Note: the PDK is modified. The flow below ran on IHP SG13G2 with a modified .lib file, in which the cells' delays, pin capacitances and power were randomly rescaled. The results are therefore not those of the original IHP SG13G2. The other PDK files (.lef, .gds, wire RC) are unchanged.

### config.mk
export PLATFORM = ihp-sg13g2
export DESIGN_NAME = flag_setting_unit
export DESIGN_NICKNAME = d
export VERILOG_FILES = /design/src/rtl/flag_setting_unit.sv
export SDC_FILE = /design/constraint.sdc
export NUM_CORES = 1
export LEC_CHECK = 0
export ABC_AREA = 0
export BUFFER_PORTS_ARGS = -buffer_cell sg13g2_buf_4
export CAP_MARGIN = 20
export CORE_MARGIN = 25
export CORE_UTILIZATION = 35
export CTS_BUF_LIST = sg13g2_buf_16
export CTS_CLUSTER_SIZE = 6
export DETAILED_ROUTE_END_ITERATION = 6
export GPL_TIMING_DRIVEN = 1
export LIB_FILES = /design/modified/sg13g2_stdcell_typ_1p20V_25C.lib
export PLACE_DENSITY = 0.8
export SETUP_SLACK_MARGIN = 0.1
export SYNTH_ARGS = -nofsm -noshare
export SYNTH_HDL_FRONTEND = slang
export SYNTH_SLANG_ARGS = --single-unit
### constraint.sdc
create_clock -name clk -period 1 [get_ports clk]
set_input_delay 0.2 -clock clk [delete_from_list [all_inputs] [get_ports clk]]
set_output_delay 0.2 -clock clk [all_outputs]
set_load 0.02 [all_outputs]
### src/rtl/flag_setting_unit.sv
// flag_setting_unit
//
// Producer side of the condition-flag interface. Computes NZCV from the ALU
// result of flag-setting instructions and passes each update through a
// one-entry pending stage before committing it to the architectural flag
// register. A forwarded view (flags_fwd) always shows the newest flags, and a
// shadow register saves/restores the committed flags around exceptions.
//
// Ports:
//   clk           in  1      rising-edge clock
//   rst           in  1      synchronous reset, active-high
//   alu_a         in  WIDTH  ALU operand A
//   alu_b         in  WIDTH  ALU operand B (not inverted for sub)
//   alu_result    in  WIDTH  ALU result
//   alu_carry     in  1      adder carry-out (sub: carry of a+~b+1, 1 = no borrow)
//   alu_op        in  2      00 add, 01 sub, 10 logic, 11 move
//   flag_we       in  1      instruction sets flags
//   cond_pass     in  1      instruction passed its condition check
//   stall         in  1      freeze pending and commit stages
//   flush         in  1      kill pending and current flag updates
//   flags_save    in  1      copy ALUFlags into the shadow register
//   flags_restore in  1      load the shadow register into ALUFlags
//   ALUFlags      out 4      committed flags {N,Z,C,V}
//   flags_fwd     out 4      pending flags when pend_valid, else ALUFlags
//   pend_valid    out 1      an update is waiting to commit

module flag_setting_unit #(
    parameter int WIDTH = 16
) (
    input  logic             clk,
    input  logic             rst,
    input  logic [WIDTH-1:0] alu_a,
    input  logic [WIDTH-1:0] alu_b,
    input  logic [WIDTH-1:0] alu_result,
    input  logic             alu_carry,
    input  logic [1:0]       alu_op,
    input  logic             flag_we,
    input  logic             cond_pass,
    input  logic             stall,
    input  logic             flush,
    input  logic             flags_save,
    input  logic             flags_restore,
    output logic [3:0]       ALUFlags,
    output logic [3:0]       flags_fwd,
    output logic             pend_valid
);

    localparam int MSB = WIDTH - 1;

    typedef enum logic [1:0] {
        OP_ADD   = 2'b00,
        OP_SUB   = 2'b01,
        OP_LOGIC = 2'b10,
        OP_MOVE  = 2'b11
    } alu_op_t;

    logic [3:0] pend_flags;
    logic [3:0] shadow;
    logic [3:0] comp_flags;
    logic       capture;
    logic       flag_n;
    logic       flag_z;
    logic       flag_c;
    logic       flag_v;

    // Forwarded view: driven from registers only, so there is no
    // input-to-output path through the unit.
    assign flags_fwd = pend_valid ? pend_flags : ALUFlags;

    // Logic and move keep C and V from the forwarded flags so that a chain of
    // back-to-back flag-setting instructions sees the still-pending values.
    always_comb begin
        flag_n = alu_result[MSB];
        flag_z = (alu_result == '0);
        flag_c = flags_fwd[1];
        flag_v = flags_fwd[0];
        unique case (alu_op_t'(alu_op))
            OP_ADD: begin
                flag_c = alu_carry;
                flag_v = (alu_a[MSB] == alu_b[MSB]) && (alu_result[MSB] != alu_a[MSB]);
            end
            OP_SUB: begin
                flag_c = alu_carry;
                flag_v = (alu_a[MSB] != alu_b[MSB]) && (alu_result[MSB] != alu_a[MSB]);
            end
            default: begin
                flag_c = flags_fwd[1];
                flag_v = flags_fwd[0];
            end
        endcase
        comp_flags = {flag_n, flag_z, flag_c, flag_v};
    end

    // A new update is only accepted when nothing higher in priority
    // (restore, flush, stall) is claiming this edge.
    assign capture = flag_we & cond_pass & ~stall & ~flush & ~flags_restore;

    // Pending/commit stages. Restore beats flush beats stall; in the normal
    // case the pending entry commits while the next capture refills it, so
    // one update per cycle flows through without bubbles.
    always_ff @(posedge clk) begin
        if (rst) begin
            ALUFlags   <= 4'b0000;
            pend_flags <= 4'b0000;
            pend_valid <= 1'b0;
        end else if (flags_restore) begin
            ALUFlags   <= shadow;
            pend_valid <= 1'b0;
        end else if (flush) begin
            pend_valid <= 1'b0;
        end else if (!stall) begin
            if (pend_valid) begin
                ALUFlags <= pend_flags;
            end
            pend_valid <= capture;
            if (capture) begin
                pend_flags <= comp_flags;
            end
        end
    end

    // Shadow register. Save captures the committed flags as they were before
    // this edge and ignores stall/flush; a save alongside a restore is
    // dropped so the restored value is not clobbered.
    always_ff @(posedge clk) begin
        if (rst) begin
            shadow <= 4'b0000;
        end else if (flags_save && !flags_restore) begin
            shadow <= ALUFlags;
        end
    end

endmodule

### ihp-sg13g2_excerpts/config.mk
# From ihp-sg13g2/config.mk (excerpt)
# A value set with ?= is a default, which the design's own settings replace.
export DONT_USE_CELLS += \
sg13g2_lgcp_1 \
sg13g2_sighold \
sg13g2_slgcp_1 \
sg13g2_dfrbp_2
export IO_PLACER_V ?= Metal2
export IO_PLACER_H ?= Metal3
export MIN_ROUTING_LAYER    ?= Metal2
export MAX_ROUTING_LAYER    ?= Metal5
### ihp-sg13g2_excerpts/tech.lef
# From ihp-sg13g2/lef/sg13g2_tech.lef (excerpt)
LAYER Metal1
  TYPE ROUTING ;
  DIRECTION HORIZONTAL ;
  PITCH 0.42 ;
  WIDTH 0.16 ;
END Metal1
LAYER Metal2
  TYPE ROUTING ;
  DIRECTION VERTICAL ;
  PITCH 0.48 ;
  WIDTH 0.20 ;
END Metal2
LAYER Metal3
  TYPE ROUTING ;
  DIRECTION HORIZONTAL ;
  PITCH 0.42 ;
  WIDTH 0.20 ;
END Metal3
LAYER Metal4
  TYPE ROUTING ;
  DIRECTION VERTICAL ;
  PITCH 0.48 ;
  WIDTH 0.20 ;
END Metal4
LAYER Metal5
  TYPE ROUTING ;
  DIRECTION HORIZONTAL ;
  PITCH 0.42 ;
  WIDTH 0.20 ;
END Metal5
# From ihp-sg13g2/lef/sg13g2_stdcell.lef (excerpt)
SITE CoreSite
  CLASS CORE ;
  SIZE 0.48 BY 3.78 ;
END CoreSite
### ihp-sg13g2_excerpts/setRC.tcl
# From ihp-sg13g2/setRC.tcl (excerpt)
# kohm/um and pF/um, for estimates until the routed wires are extracted.
set_layer_rc -layer Metal2 -resistance 2.53519E-03 -capacitance 1.69121E-04
set_layer_rc -layer Metal3 -resistance 1.54329E-03 -capacitance 1.82832E-04
set_layer_rc -layer Metal4 -resistance 6.31424E-04 -capacitance 1.66454E-04
set_layer_rc -layer Metal5 -resistance 6.84051E-04 -capacitance 8.57431E-05
set_wire_rc -signal -resistance 2.07259E-03 -capacitance 1.73072E-04
set_wire_rc -clock -resistance 2.48603E-03 -capacitance 1.44812E-04
### ihp-sg13g2_excerpts/modified/cells.lib
/* modified .lib: these are not the original PDK's values */
/* Excerpt of the modified library that the flow read. It holds, for a selection of cell families,
   the type with the most total area after synthesis of the first run. Some cells of the worst setup
   path after synthesis of the first run are included. Delay tables are given for some arcs of that
   path, cut to the rows and columns near its slews and loads. Further tables are examples, with
   their first few index points only. Other cells, attributes and tables are omitted. */
/* /design/modified/sg13g2_stdcell_typ_1p20V_25C.lib (modified) */
library (sg13g2_stdcell_typ_1p20V_25C) {
  delay_model : table_lookup;
  capacitive_load_unit (1,pf);
  leakage_power_unit : "1pW";
  time_unit : "1ns";
  voltage_unit : "1V";
  nom_voltage : 1.2;
  power_lut_template (POWER_7x7ds1) {
    variable_1 : input_transition_time;
    variable_2 : total_output_net_capacitance;
  }
  lu_table_template (TIMING_DELAY_7x7ds1) {
    variable_1 : input_net_transition;
    variable_2 : total_output_net_capacitance;
  }
  power_lut_template (passive_POWER_7x1ds1) {
    variable_1 : input_transition_time;
  }
  cell (sg13g2_a21oi_1) {
    area : 9.072;
    cell_leakage_power : 111.043;
    pin (Y) {
      direction : "output";
      function : "!((A1*A2)+B1)";
      timing () {
        related_pin : "A2";
        timing_sense : negative_unate;
        timing_type : combinational;
        cell_fall (TIMING_DELAY_7x7ds1) {
          index_1 ("0.0186, 0.0966");
          index_2 ("0.001, 0.0234, 0.039");
          values ( \
            "0.0537835, 0.170039, 0.248771", \
            "0.089206, 0.215967, 0.295353" \
          );
        }
      }
      internal_power () {
        related_pin : "B1";
        rise_power (POWER_7x7ds1) {
          index_1 ("0.0186, 0.0966");
          index_2 ("0.001, 0.0234");
          values ( \
            "0.00194021, 0.00232732", \
            "0.00188878, 0.00211201" \
          );
        }
      }
    }
    pin (A1) {
      direction : "input";
      capacitance : 0.00415921;
    }
    pin (A2) {
      direction : "input";
      capacitance : 0.0042083;
    }
    pin (B1) {
      direction : "input";
      capacitance : 0.00397204;
    }
  }
  cell (sg13g2_and2_1) {
    area : 9.072;
    cell_leakage_power : 140.362;
    pin (X) {
      direction : "output";
      function : "(A*B)";
      timing () {
        related_pin : "A";
        timing_sense : positive_unate;
        timing_type : combinational;
        cell_rise (TIMING_DELAY_7x7ds1) {
          index_1 ("0.0186, 0.0966");
          index_2 ("0.001, 0.0234, 0.039");
          values ( \
            "0.0841978, 0.171554, 0.227057", \
            "0.125079, 0.213671, 0.269077" \
          );
        }
      }
    }
    pin (A) {
      direction : "input";
      capacitance : 0.00261884;
    }
    pin (B) {
      direction : "input";
      capacitance : 0.0026122;
    }
  }
  cell (sg13g2_buf_8) {
    area : 23.5872;
    cell_leakage_power : 685.763;
    pin (X) {
      direction : "output";
      function : "A";
      timing () {
        related_pin : "A";
        timing_sense : positive_unate;
        timing_type : combinational;
        cell_rise (TIMING_DELAY_7x7ds1) {
          index_1 ("0.0966, 0.174, 0.3294");
          index_2 ("0.001, 0.1872");
          values ( \
            "0.0702589, 0.125771", \
            "0.088707, 0.145692", \
            "0.115383, 0.175715" \
          );
        }
      }
    }
    pin (A) {
      direction : "input";
      capacitance : 0.0103646;
    }
  }
  cell (sg13g2_dfrbpq_1) {
    area : 48.9888;
    cell_leakage_power : 306.31;
    pin (Q) {
      direction : "output";
      function : "IQ";
      timing () {
        related_pin : "CLK";
        timing_sense : non_unate;
        timing_type : rising_edge;
        cell_rise (TIMING_DELAY_7x7ds1) {
          index_1 ("0.0186, 0.0966, 0.174");
          index_2 ("0.0234, 0.039");
          values ( \
            "0.245927, 0.294008", \
            "0.288269, 0.336479", \
            "0.316628, 0.364825" \
          );
        }
      }
    }
    pin (CLK) {
      direction : "input";
      capacitance : 0.00310204;
      internal_power () {
        rise_power (passive_POWER_7x1ds1) {
          index_1 ("0.0186, 0.0966, 0.174");
          values ( \
            "0.00673855, 0.0065029, 0.00651901" \
          );
        }
      }
    }
    pin (D) {
      direction : "input";
      capacitance : 0.00158997;
    }
    pin (RESET_B) {
      direction : "input";
      capacitance : 0.00569706;
    }
    ff (IQ,IQN) {
      clear : "RESET_B'";
      clocked_on : "CLK";
      next_state : "D";
    }
  }
  cell (sg13g2_inv_1) {
    area : 5.4432;
    cell_leakage_power : 57.9629;
    pin (Y) {
      direction : "output";
      function : "!(A)";
      timing () {
        related_pin : "A";
        timing_sense : negative_unate;
        timing_type : combinational;
        cell_rise (TIMING_DELAY_7x7ds1) {
          index_1 ("0.0186, 0.0966, 0.174");
          index_2 ("0.001, 0.0234");
          values ( \
            "0.0211816, 0.0874438", \
            "0.0410284, 0.1312", \
            "0.0509431, 0.165861" \
          );
        }
      }
    }
    pin (A) {
      direction : "input";
      capacitance : 0.00418648;
    }
  }
  cell (sg13g2_mux2_1) {
    area : 18.144;
    cell_leakage_power : 211.852;
    pin (X) {
      direction : "output";
      function : "(!S*A0)+(S*A1)";
      timing () {
        related_pin : "A1";
        timing_sense : positive_unate;
        timing_type : combinational;
        cell_fall (TIMING_DELAY_7x7ds1) {
          index_1 ("0.0186, 0.0966");
          index_2 ("0.001, 0.0234");
          values ( \
            "0.122212, 0.216428", \
            "0.162131, 0.257591" \
          );
        }
      }
    }
    pin (A0) {
      direction : "input";
      capacitance : 0.00266933;
    }
    pin (A1) {
      direction : "input";
      capacitance : 0.00276923;
    }
    pin (S) {
      direction : "input";
      capacitance : 0.0048483;
    }
  }
  cell (sg13g2_nand2_1) {
    area : 7.2576;
    cell_leakage_power : 78.8082;
    pin (Y) {
      direction : "output";
      function : "!(A*B)";
      timing () {
        related_pin : "B";
        timing_sense : negative_unate;
        timing_type : combinational;
        cell_rise (TIMING_DELAY_7x7ds1) {
          index_1 ("0.0186, 0.0966");
          index_2 ("0.001, 0.0234");
          values ( \
            "0.0251551, 0.0857251", \
            "0.0496248, 0.126799" \
          );
        }
      }
      internal_power () {
        related_pin : "B";
        rise_power (POWER_7x7ds1) {
          index_1 ("0.0186, 0.0966");
          index_2 ("0.001, 0.0234");
          values ( \
            "0.00164961, 0.00177438", \
            "0.0015206, 0.00165926" \
          );
        }
      }
    }
    pin (A) {
      direction : "input";
      capacitance : 0.0034054;
    }
    pin (B) {
      direction : "input";
      capacitance : 0.00351418;
    }
  }
  cell (sg13g2_nor4_1) {
    area : 10.8864;
    cell_leakage_power : 65.8428;
    pin (Y) {
      direction : "output";
      function : "!(A+B+C+D)";
      timing () {
        related_pin : "A";
        timing_sense : negative_unate;
        timing_type : combinational;
        cell_rise (TIMING_DELAY_7x7ds1) {
          index_1 ("0.0186, 0.0966, 0.174");
          index_2 ("0.001, 0.0234, 0.039");
          values ( \
            "0.0996482, 0.329038, 0.486734", \
            "0.121398, 0.351459, 0.509554", \
            "0.13589, 0.368065, 0.526473" \
          );
        }
      }
    }
    pin (A) {
      direction : "input";
      capacitance : 0.00292701;
    }
    pin (B) {
      direction : "input";
      capacitance : 0.00294294;
    }
    pin (C) {
      direction : "input";
      capacitance : 0.00291288;
    }
    pin (D) {
      direction : "input";
      capacitance : 0.00277594;
    }
  }
  cell (sg13g2_o21ai_1) {
    area : 9.072;
    cell_leakage_power : 138.038;
    pin (Y) {
      direction : "output";
      function : "!((A1+A2)*B1)";
      timing () {
        related_pin : "A1";
        timing_sense : negative_unate;
        timing_type : combinational;
        cell_rise (TIMING_DELAY_7x7ds1) {
          index_1 ("0.0186, 0.0966");
          index_2 ("0.001, 0.0234");
          values ( \
            "0.070852, 0.237045", \
            "0.101069, 0.271394" \
          );
        }
      }
    }
    pin (A1) {
      direction : "input";
      capacitance : 0.00492246;
    }
    pin (A2) {
      direction : "input";
      capacitance : 0.00487728;
    }
    pin (B1) {
      direction : "input";
      capacitance : 0.00468606;
    }
  }
  cell (sg13g2_or2_1) {
    area : 9.072;
    cell_leakage_power : 85.0223;
    pin (X) {
      direction : "output";
      function : "(A+B)";
      timing () {
        related_pin : "A";
        timing_sense : positive_unate;
        timing_type : combinational;
        cell_rise (TIMING_DELAY_7x7ds1) {
          index_1 ("0.0186, 0.0966, 0.174");
          index_2 ("0.001, 0.0234, 0.039");
          values ( \
            "0.0586214, 0.127235, 0.172405", \
            "0.0972716, 0.166429, 0.211655", \
            "0.122197, 0.192259, 0.237441" \
          );
        }
      }
    }
    pin (A) {
      direction : "input";
      capacitance : 0.00360437;
    }
    pin (B) {
      direction : "input";
      capacitance : 0.0033538;
    }
  }
  cell (sg13g2_tiehi) {
    area : 7.2576;
    cell_leakage_power : 53.4208;
    pin (L_HI) {
      direction : "output";
      function : "1";
    }
  }
  cell (sg13g2_xor2_1) {
    area : 14.5152;
    cell_leakage_power : 140.461;
    pin (X) {
      direction : "output";
      function : "(A^B)";
      timing () {
        related_pin : "A";
        timing_sense : non_unate;
        timing_type : combinational;
        cell_rise (TIMING_DELAY_7x7ds1) {
          index_1 ("0.0186, 0.0966, 0.174");
          index_2 ("0.001, 0.0234");
          values ( \
            "0.0534408, 0.173507", \
            "0.079479, 0.203628", \
            "0.0954135, 0.228983" \
          );
        }
      }
    }
    pin (A) {
      direction : "input";
      capacitance : 0.00833064;
    }
    pin (B) {
      direction : "input";
      capacitance : 0.00744663;
    }
  }
}
(results with the modified .lib)
## Cells and area after synthesis of the first run, for the excerpt's cell types

Instances and area:

| library cell | number | total area (um^2) |
|---|---|---|
| dfrbpq_1 | 13 | 636.9 |
| a21oi_1 | 16 | 145.2 |
| nand2_1 | 17 | 123.4 |
| o21ai_1 | 7 | 63.5 |
| nor4_1 | 5 | 54.4 |
| mux2_1 | 2 | 36.3 |
| inv_1 | 5 | 27.2 |
| buf_8 | 1 | 23.6 |
| xor2_1 | 1 | 14.5 |
| and2_1 | 1 | 9.1 |
| or2_1 | 1 | 9.1 |
| tiehi | 1 | 7.3 |
| other types (11) | 19 | 199.6 |
| all cells | 89 | 1349.9 |

## Worst setup path after synthesis of the first run, arc by arc

No wires, ideal clock.

- Path type: reg2reg
- Clock arrival at the launching flip-flop: 0.0000 ns

Arc by arc:

| library cell | timing arc | edges | input transition (ns) | fanout | output load (pF) | arc delay (ns) | output arrival (ns) |
|---|---|---|---|---|---|---|---|
| dfrbpq_1 | CLK -> Q | rise -> rise | 0.0000 | 2 | 0.0305 | 0.2578 | 0.2578 |
| buf_8 | A -> X | rise -> rise | 0.1462 | 8 | 0.0353 | 0.0925 | 0.3503 |
| mux2_2 | S -> X | rise -> fall | 0.0274 | 3 | 0.0275 | 0.2636 | 0.6140 |
| mux2_1 | A1 -> X | fall -> fall | 0.0931 | 1 | 0.0034 | 0.1704 | 0.7844 |
| nand2_1 | B -> Y | fall -> rise | 0.0478 | 1 | 0.0043 | 0.0441 | 0.8284 |
| a21oi_1 | A2 -> Y | rise -> fall | 0.0346 | 1 | 0.0016 | 0.0642 | 0.8927 |

- Arrival time: 0.8927 ns
- Required time: 0.8558 ns
- Slack: -0.0369 ns

(results with the modified .lib)
==> results of run 1 <==
-- power breakdown --
part	total (mW)	internal, mW	switching (mW)
Sequential	0.443	0.438	0.00468
Combinational	0.145	0.0804	0.0644
Clock	0.604	0.440	0.165
Total	1.19	0.958	0.234
-- kinds of logic after synthesis --
group                  after synthesis  share of synthesized area [%]
AO/OA/AOI/OAI                       23                           15.5
other                                1                          0.538
buffers and inverters                9                           5.51
AND/OR/NAND/NOR                     39                           26.1
flip-flops                          13                           47.2
multiplexers                         3                           4.17
XOR/XNOR                             1                           1.08
-- through the flow --
stage                     hold slack, ps  instances  total power [mW]
after global placement               326        141             0.580
after global routing                 237        151              1.24
after CTS                            232        148              1.20
final                                237        151              1.19
after floorplan                      261        101             0.494
after detailed placement             333        141             0.584
-- state kept, by name (all words and copies together), names as in the netlist --
register,flops
ALUFlags,4
pend_flags,4
shadow,4
pend_valid,1
-- critical path: cells and delay by family, from the launching register on --
kind	cells	cell delay [ps]
buffers and inverters	2	130
muxes	1	260
DFF	1	230
-- cell type report --
type                    instances  area share (%)
repair buffers                 50            29.7
flip-flops and latches         13            29.2
multi-input cells              66            29.2
clock buffers                   3            6.18
tie cells                      13            4.28
inverters                       5            1.32
clock inverters                 1           0.247
-- cell usage after synthesis --
library cell	n
mux2_2	1
nand2_2	1
inv_1	5
o21ai_1	7
nor4_1	5
nand4_1	2
nand2_1	17
or2_1	1
nand2b_1	4
nor4_2	1
tiehi	1
buf_1	2
nor2b_1	3
a21oi_1	16
nand3b_1	1
dfrbpq_1	13
nor2_1	1
and2_1	1
nand3_1	2
buf_8	1
mux2_1	2
buf_2	1
xor2_1	1
-- final timing paths --
| check | startpoint | to |
|---|---|---|
| setup / recovery | pend_valid | flags_fwd[1] |
| hold / removal | flush | pend_valid |
| setup reg to reg | pend_valid | pend_flags[1] |
| hold reg to reg | shadow[0] | ALUFlags[0] |
-- per-layer routing --
metal	routed length (µm)	vias to the layer above	GRT usage [%]	part of all wire, %
Metal1	-	429	-	-
Metal2	1910	312	10.3	54
Metal3	1540	19	6.06	43
Metal4	110	0	0	3.1
Metal5	0	-	0	0
-- repair_timing --
| action | CTS | global route |
|---|---|---|
| setup endpoints to repair | 2 | 9 |
| pin swaps | 1 | 5 |
| setup buffers | 3 | 3 |
| gates resized for setup | 0 | 7 |
==> results.md, run 1 <==
- CP Max Fanout: 3
- Taps Inserted: 0
- Hold Buf Count CTS: 0
- Area leader, netlist: dfrbpq_1
- Final instance area: 2200 µm²
- Period utilization: 90.6%
- Global Route Usage Sum: 3.95%
- CTS tree: done
- Max Cap Violations: 0
- Leak pwr: 101 nW
- Clock Sinks: 13
- R2R cell count: 4
- Synthesized area: 1350 µm²
- Die ar.: 12600 µm²
- Outcome: complete, no violations
- # DRC: 0
- Reg area: 642 µm²
- Commonest non-fill, non-tap cell in the layout: buf_4
- CTS Buf Count: 3
- First-pass GRT wire length: 5230 µm
- WP data required: 800 ps
- Die Ht: 112 µm
- Distinct cell type count after synthesis: 23
- Drt first-iter violations: 73
- Final #Nets: 211
- Final hold viol count: 0
- # IOs: 68
- CP Capture Type: output pin
- Worst R2R Setup Slack: 100 ps
- Number of synthesis warnings: 1
- Post-DP HPWL: 2960 µm
- Critical path, cell by cell: mux2_2 > buf_1 > buf_4
- Slew headroom: 90.6%
- Max-fanout violation count: 0
- Crit path launch type: flop
- H-tree depth: 1
- DP Area: 1980 µm²
- Pwr dens: 541 nW/µm²
- VDD IR-drop max: 4380 µV
- Worst skew pair latency: 90 ps
- GPL Wtd Cong: 0.558
- Die Wd: 112 µm
- Clock transition at path regs: 20 ps
- Fmax: 1100 MHz
- Detail Route Antenna Nets: 0
- WP data arrival: 710 ps
- Syn Inst Count: 89
- Slowest stage delay, CP: 260 ps
- Final WS setup: 94.1 ps
- # port buffers: 37
- Vias per inst: 5.03
- Area of the multi-input gates: 642 µm²
- CP max-delay cell: mux2_2
- Worst hold path class: input port to flop
- Syn_area_per_cell: 15.2 µm²
- Fillers: 210
- Most frequent cells in the layout: buf_4, nand2_1, a21oi_1, tiehi, dfrbpq_1
- Register bit count reported by yosys: 13
- Slew Viols, Final: 0
- Ant diodes: 0
- Final core occ: 59.3%
- Worst clock skew: 0.882 ps
- Crit path kind: flop to output pin
- CTS Root Cell: buf_16
- Worst slew pin tran: 235 ps
- Final setup viols: 0
- Vias: 760
- Detailed Routing Iterations Pass 1: 4
- WL final: 3560 µm
- Ranking of synthesized cells by area: dfrbpq_1, a21oi_1, nand2_1, o21ai_1, nor4_1
- Total grt overflow: 0
- Starting Density: 36.3%
- Top-area cell type share of the netlist area: 47.2%
- WHS Path Cells: 2
- Core ar.: 3720 µm²
- WL per Instance: 23.6 µm
- Clk buf depth: 2
- Vias in the first global route: 782
- RSZ-0062 raised after global routing: yes
- Maximum number of pins on one net before global-route repair: 9
- Fraction of layout cells with a size suffix above 1: 35.8%
- Pre-CTS WS: 33.9 ps
- Crit path time final: 906 ps
- Layout Area Growth over Synthesis: 63.2%
- Seq/Total Area, Yosys: 47.2%
- Setup TNS: 0 ps
- Initial antenna violation count: 0
- # rows: 16
Note: power is estimated with default switching activity, not from simulation.
==> run 2: changes to the inputs <==
Settings changed: PLACE_DENSITY 0.8 to 0.71.
(results with the modified .lib)
==> results.md, run 2 (same netlist as run 1, synthesis figures left out) <==
- CTS Root Cell: buf_16
- Final setup viols: 0 (unchanged)
- # port buffers: 37 (unchanged)
- Leak pwr: 103 nW (+1.9%)
- Fmax: 1110 MHz (+0.65%)
- # IOs: 68 (unchanged)
- Crit path kind: flop to output pin
- Clk buf depth: 2 (unchanged)
- Most frequent cells in the layout: buf_4, nand2_1, a21oi_1, tiehi, dfrbpq_1
- WL per Instance: 23.7 µm (+0.66%)
- Critical path, cell by cell: inv_1 > o21ai_1 > buf_4
- Die Wd: 112 µm (unchanged)
- Crit path time final: 900 ps (-5.86 ps)
- # rows: 16 (unchanged)
- Final hold viol count: 0 (unchanged)
- First-pass GRT wire length: 5350 µm (+2.2%)
- Worst skew pair latency: 90 ps (about the same)
- Hold Crit Start: flush
- Hold Buf Count CTS: 0 (unchanged)
- Initial antenna violation count: 0 (unchanged)
- Die Ht: 112 µm (unchanged)
- Setup crit start: ALUFlags[2]
- Post-DP HPWL: 2920 µm (-1.3%)
- Detailed Routing Iterations Pass 1: 4 (unchanged)
- GPL Wtd Cong: 0.566 (+1.4%)
- Die ar.: 12600 µm² (unchanged)
- Pwr dens: 555 nW/µm² (+2.5%)
- Period utilization: 90.0% (-0.59 points)
- CTS tree: done
- Slew Viols, Final: 0 (unchanged)
- Reg-to-Reg Start: ALUFlags[2]
- Vias: 762 (+0.26%)
- Worst slew pin tran: 191 ps (-44.2 ps)
- CTS Buf Count: 3 (unchanged)
- Slew headroom: 92.4% (+1.8 points)
- Taps Inserted: 0 (unchanged)
- CP max-delay cell: dfrbpq_1
- Outcome: complete, no violations
- WP data required: 800 ps (about the same)
- RSZ-0062 raised after global routing: yes
- VDD IR-drop max: 2520 µV (-43%)
- Clock transition at path regs: 20 ps (about the same)
- Setup TNS: 0 ps (unchanged)
- Ant diodes: 0 (unchanged)
- CP Max Fanout: 3 (unchanged)
- Vias in the first global route: 809 (+3.5%)
- Worst hold path class: input port to flop
- Vias per inst: 5.11 (+1.6%)
- Final #Nets: 209 (-0.95%)
- Maximum number of pins on one net before global-route repair: 9 (unchanged)
- CP Capture Type: output pin
- Max Cap Violations: 0 (unchanged)
- Slowest stage delay, CP: 220 ps (-40 ps)
- Crit path launch type: flop
- WP data arrival: 700 ps (about the same)
- Max-fanout violation count: 0 (unchanged)
- Pwr Total: 1.20 mW (+0.70%)
- Worst clock skew: 1.35 ps (+0.463 ps)
- Drt first-iter violations: 67 (-8.2%)
- Global Route Usage Sum: 4.04% (+0.083 points)
- Detail Route Antenna Nets: 0 (unchanged)
- Clock Sinks: 13 (unchanged)
- Fraction of layout cells with a size suffix above 1: 32.9% (-2.9 points)
- Core ar.: 3720 µm² (unchanged)
- # DRC: 0 (unchanged)
- Starting Density: 36.3% (unchanged)
- Largest registers: ALUFlags (4), pend_flags (4), shadow (4)
- WL final: 3530 µm (-0.67%)
- H-tree depth: 1 (unchanged)
- Commonest non-fill, non-tap cell in the layout: buf_4
- Total grt overflow: 0 (unchanged)
- Layout Area Growth over Synthesis: 60.3%
-- run 2: power breakdown --
group | internal (mW) | total (mW) | switching, mW
Combinational | 0.0789 | 0.142 | 0.0631
Sequential | 0.438 | 0.443 | 0.00445
Clock | 0.440 | 0.616 | 0.176
Total | 0.957 | 1.20 | 0.243
-- run 2: final cells by class --
class | count | area, µm²
Tie cell | 13 | 94.3
Sequential cell | 13 | 642
Fill cell | 206 | 1550
Timing Repair Buffer | 48 | 626
Clock inverter | 1 | 5.44
Clock buffer | 3 | 136
Multi-Input combinational cell | 66 | 633
Inverter | 5 | 27.2
-- run 2: metrics by stage --
stage | instance area (µm²) | hold WS [ps] | worst slack, ps | cells | util (%)
after floorplan | 1440 | 261 | 18.5 | 101 | -
after global placement | 1980 | 326 | 85.7 | 141 | 53.4
after detailed placement | 1980 | 336 | 75.0 | 141 | 53.4
after CTS | 2130 | 236 | 104 | 146 | 57.4
after global routing | 2160 | 241 | 59.7 | 149 | 58.3
final | 2160 | 241 | 100 | 149 | 58.3
-- run 2: path summary, 6_finish.rpt --
kind                    to  slack (ps)  cells after the start
min reg2reg  pend_flags[1]         340                      2
min             pend_valid         240                      2
max           flags_fwd[2]         100                      3
max reg2reg    ALUFlags[2]         150                      4
-- run 2: metal layers --
metal   global-route usage (%)  wire length [µm]  vias up
Metal5                       0                 0        -
Metal3                    6.70              1670       16
Metal1                       -                 -      425
Metal2                    9.81              1770      321
Metal4                       0                86        0
-- run 2: what timing repair did --
item / 4_1_cts / 5_1_grt
endpoints found under the hold margin: 0 / 0
gates resized for setup: 0 / 2
setup buffers: 1 / 3
pin swaps: 2 / 3
endpoints found under the setup margin: 2 / 6
-- run 2: critical path: cells and delay by family (launching register included) --
kind	cells	cell delay (ps)
buffers and inverters	2	200
flip-flops	1	220
AO/OA/AOI/OAI	1	190
==> run 3: changes to the inputs <==
Settings changed: CORE_AREA set to 25 25 88 91, CORE_MARGIN 25 to not set, CORE_UTILIZATION 35 to not set, DIE_AREA set to 0 0 113 116, PLACE_DENSITY 0.71 to 0.7.
(results with the modified .lib)
==> results.md, run 3 (same netlist as run 1, synthesis figures left out) <==
- Die ar.: 13100 µm² (+4.3%)
- Ant diodes: 0 (unchanged)
- Post-DP HPWL: 3060 µm (+4.7%)
- VDD IR-drop max: 3680 µV (+46%)
- CTS Buf Count: 3 (unchanged)
- Reg area: 642 µm² (unchanged)
- Largest registers: ALUFlags (4), pend_flags (4), shadow (4)
- WP data arrival: 850 ps (+150 ps)
- # DRC: 0 (unchanged)
- WL per Instance: 23.9 µm (+0.96%)
- Vias: 745 (-2.2%)
- Worst hold path class: input port to flop
- Total grt overflow: 0 (unchanged)
- Fmax: 1120 MHz (+0.43%)
- Starting Density: 33.7% (-2.7 points)
- Final #Nets: 207 (-0.96%)
- Fraction of layout cells with a size suffix above 1: 31.3% (-1.6 points)
- Layout Area Growth over Synthesis: 58.5%
- Vias per inst: 5.07 (-0.90%)
- Post-CTS Resized: 0 (unchanged)
- CP max-delay cell: mux2_2
- # IOs: 68 (unchanged)
- CP Max Fanout: 5 (+2)
- Most frequent cells in the layout: buf_4, nand2_1, a21oi_1, tiehi, dfrbpq_1
- Max-fanout violation count: 0 (unchanged)
- Setup TNS: 0 ps (unchanged)
- WP data required: 950 ps (+150 ps)
- Core ar.: 4010 µm² (+7.9%)
- Crit path launch type: flop
- Vias in the first global route: 824 (+1.9%)
- Initial antenna violation count: 0 (unchanged)
- WHS Path Cells: 2 (unchanged)
- Critical path, cell by cell: mux2_2 > mux2_1 > nand2_1 > a21oi_1
- Die Wd: 113 µm (+0.80%)
- CP Capture Type: flop
- Crit path time final: 896 ps (-3.88 ps)
- Die Ht: 116 µm (+3.5%)
- CTS tree: done
- CTS Root Cell: buf_16
- Slowest stage delay, CP: 250 ps (+30 ps)
- H-tree depth: 1 (unchanged)
- Final instance area: 2140 µm² (-1.2%)
- Worst clock skew: 0.655 ps (-0.690 ps)
- Hold Buf Count CTS: 0 (unchanged)
- First-pass GRT wire length: 5440 µm (+1.8%)
- Clock Sinks: 13 (unchanged)
- R2R cell count: 4 (unchanged)
- Taps Inserted: 0 (unchanged)
- Final hold viol count: 0 (unchanged)
- Maximum number of pins on one net before global-route repair: 9 (unchanged)
- Crit path kind: flop to flop
- WHS: 238 ps (-2.85 ps)
- Worst slew pin tran: 220 ps (+28.6 ps)
- Fillers: 237 (+15%)
- Slew headroom: 91.2% (-1.1 points)
- Final setup viols: 0 (unchanged)
- RSZ-0062 raised after global routing: yes
- Max Cap Violations: 0 (unchanged)
- DP Area: 1970 µm² (-0.82%)
- Outcome: complete, no violations
- # rows: 17 (+1)
- Area of the multi-input gates: 631 µm² (-0.29%)
- Detailed Routing Iterations Pass 1: 4 (unchanged)
- Leak pwr: 120 nW (+17%)
- Worst skew pair latency: 90 ps (about the same)
- Slew Viols, Final: 0 (unchanged)
- Detail Route Antenna Nets: 0 (unchanged)
- # port buffers: 37 (unchanged)
- Pwr dens: 556 nW/µm² (+0.23%)
- GPL Wtd Cong: 0.551 (-2.7%)
- Drt first-iter violations: 41 (-39%)
- WL final: 3520 µm (-0.40%)
- Clk buf depth: 2 (unchanged)
- Period utilization: 89.6% (-0.39 points)
- Worst R2R Setup Slack: 100 ps (-50 ps)
- Commonest non-fill, non-tap cell in the layout: buf_4
- Clock transition at path regs: 20 ps (about the same)
- Global Route Usage Sum: 3.87% (-0.17 points)
## run 3: worst max-delay path: cells and delay by family, from the launching register on
family           cells  cell delay [ps]
flip-flops           1              230
AO/OA/AOI/OAI        1               70
multiplexers         2              410
AND/OR/NAND/NOR      1               50
## run 3: through the flow
| step | power (mW) | cells | setup slack [ps] | util [%] |
|---|---|---|---|---|
| 6_report | 1.19 | 147 | 104 | 53.3 |
| 3_3_place_gp | 0.580 | 139 | 78.5 | 49.1 |
| 3_5_place_dp | 0.584 | 139 | 56.7 | 49.1 |
| 4_1_cts | 1.20 | 146 | 88.0 | 53.2 |
| 5_1_grt | 1.23 | 147 | 34.7 | 53.3 |
| 2_1_floorplan | 0.494 | 101 | 18.5 | - |
## run 3: power breakdown
| group | internal, mW | switching, mW | total [mW] |
|---|---|---|---|
| clock network | 0.440 | 0.166 | 0.606 |
| registers | 0.438 | 0.00435 | 0.443 |
| logic | 0.0773 | 0.0630 | 0.140 |
## run 3: worst paths after layout
path / start / end
worst max-delay path: pend_valid / pend_flags[1]
worst max register to register: pend_valid / pend_flags[1]
worst min-delay path: flush / pend_valid
worst min register to register: shadow[1] / ALUFlags[1]
## run 3: repair_timing
action / CTS / global route
pin swaps: 1 / 0
setup endpoints to repair: 5 / 7
setup buffers: 3 / 1
## run 3: cell type report
| type | instances | area share [%] |
|---|---|---|
| Clock inverter | 1 | 0.254 |
| Multi-Input combinational cell | 66 | 29.5 |
| Inverter | 5 | 1.27 |
| Clock buffer | 3 | 6.36 |
| Sequential cell | 13 | 30.0 |
| Timing Repair Buffer | 46 | 28.2 |
| Tie cell | 13 | 4.41 |
## run 3: layer usage
metal,global-route usage [%],vias up,routed length [µm]
Metal1,-,422,-
Metal2,8.90,316,1820
Metal3,6.75,7,1680
Metal4,0,0,26
Metal5,0,-,0
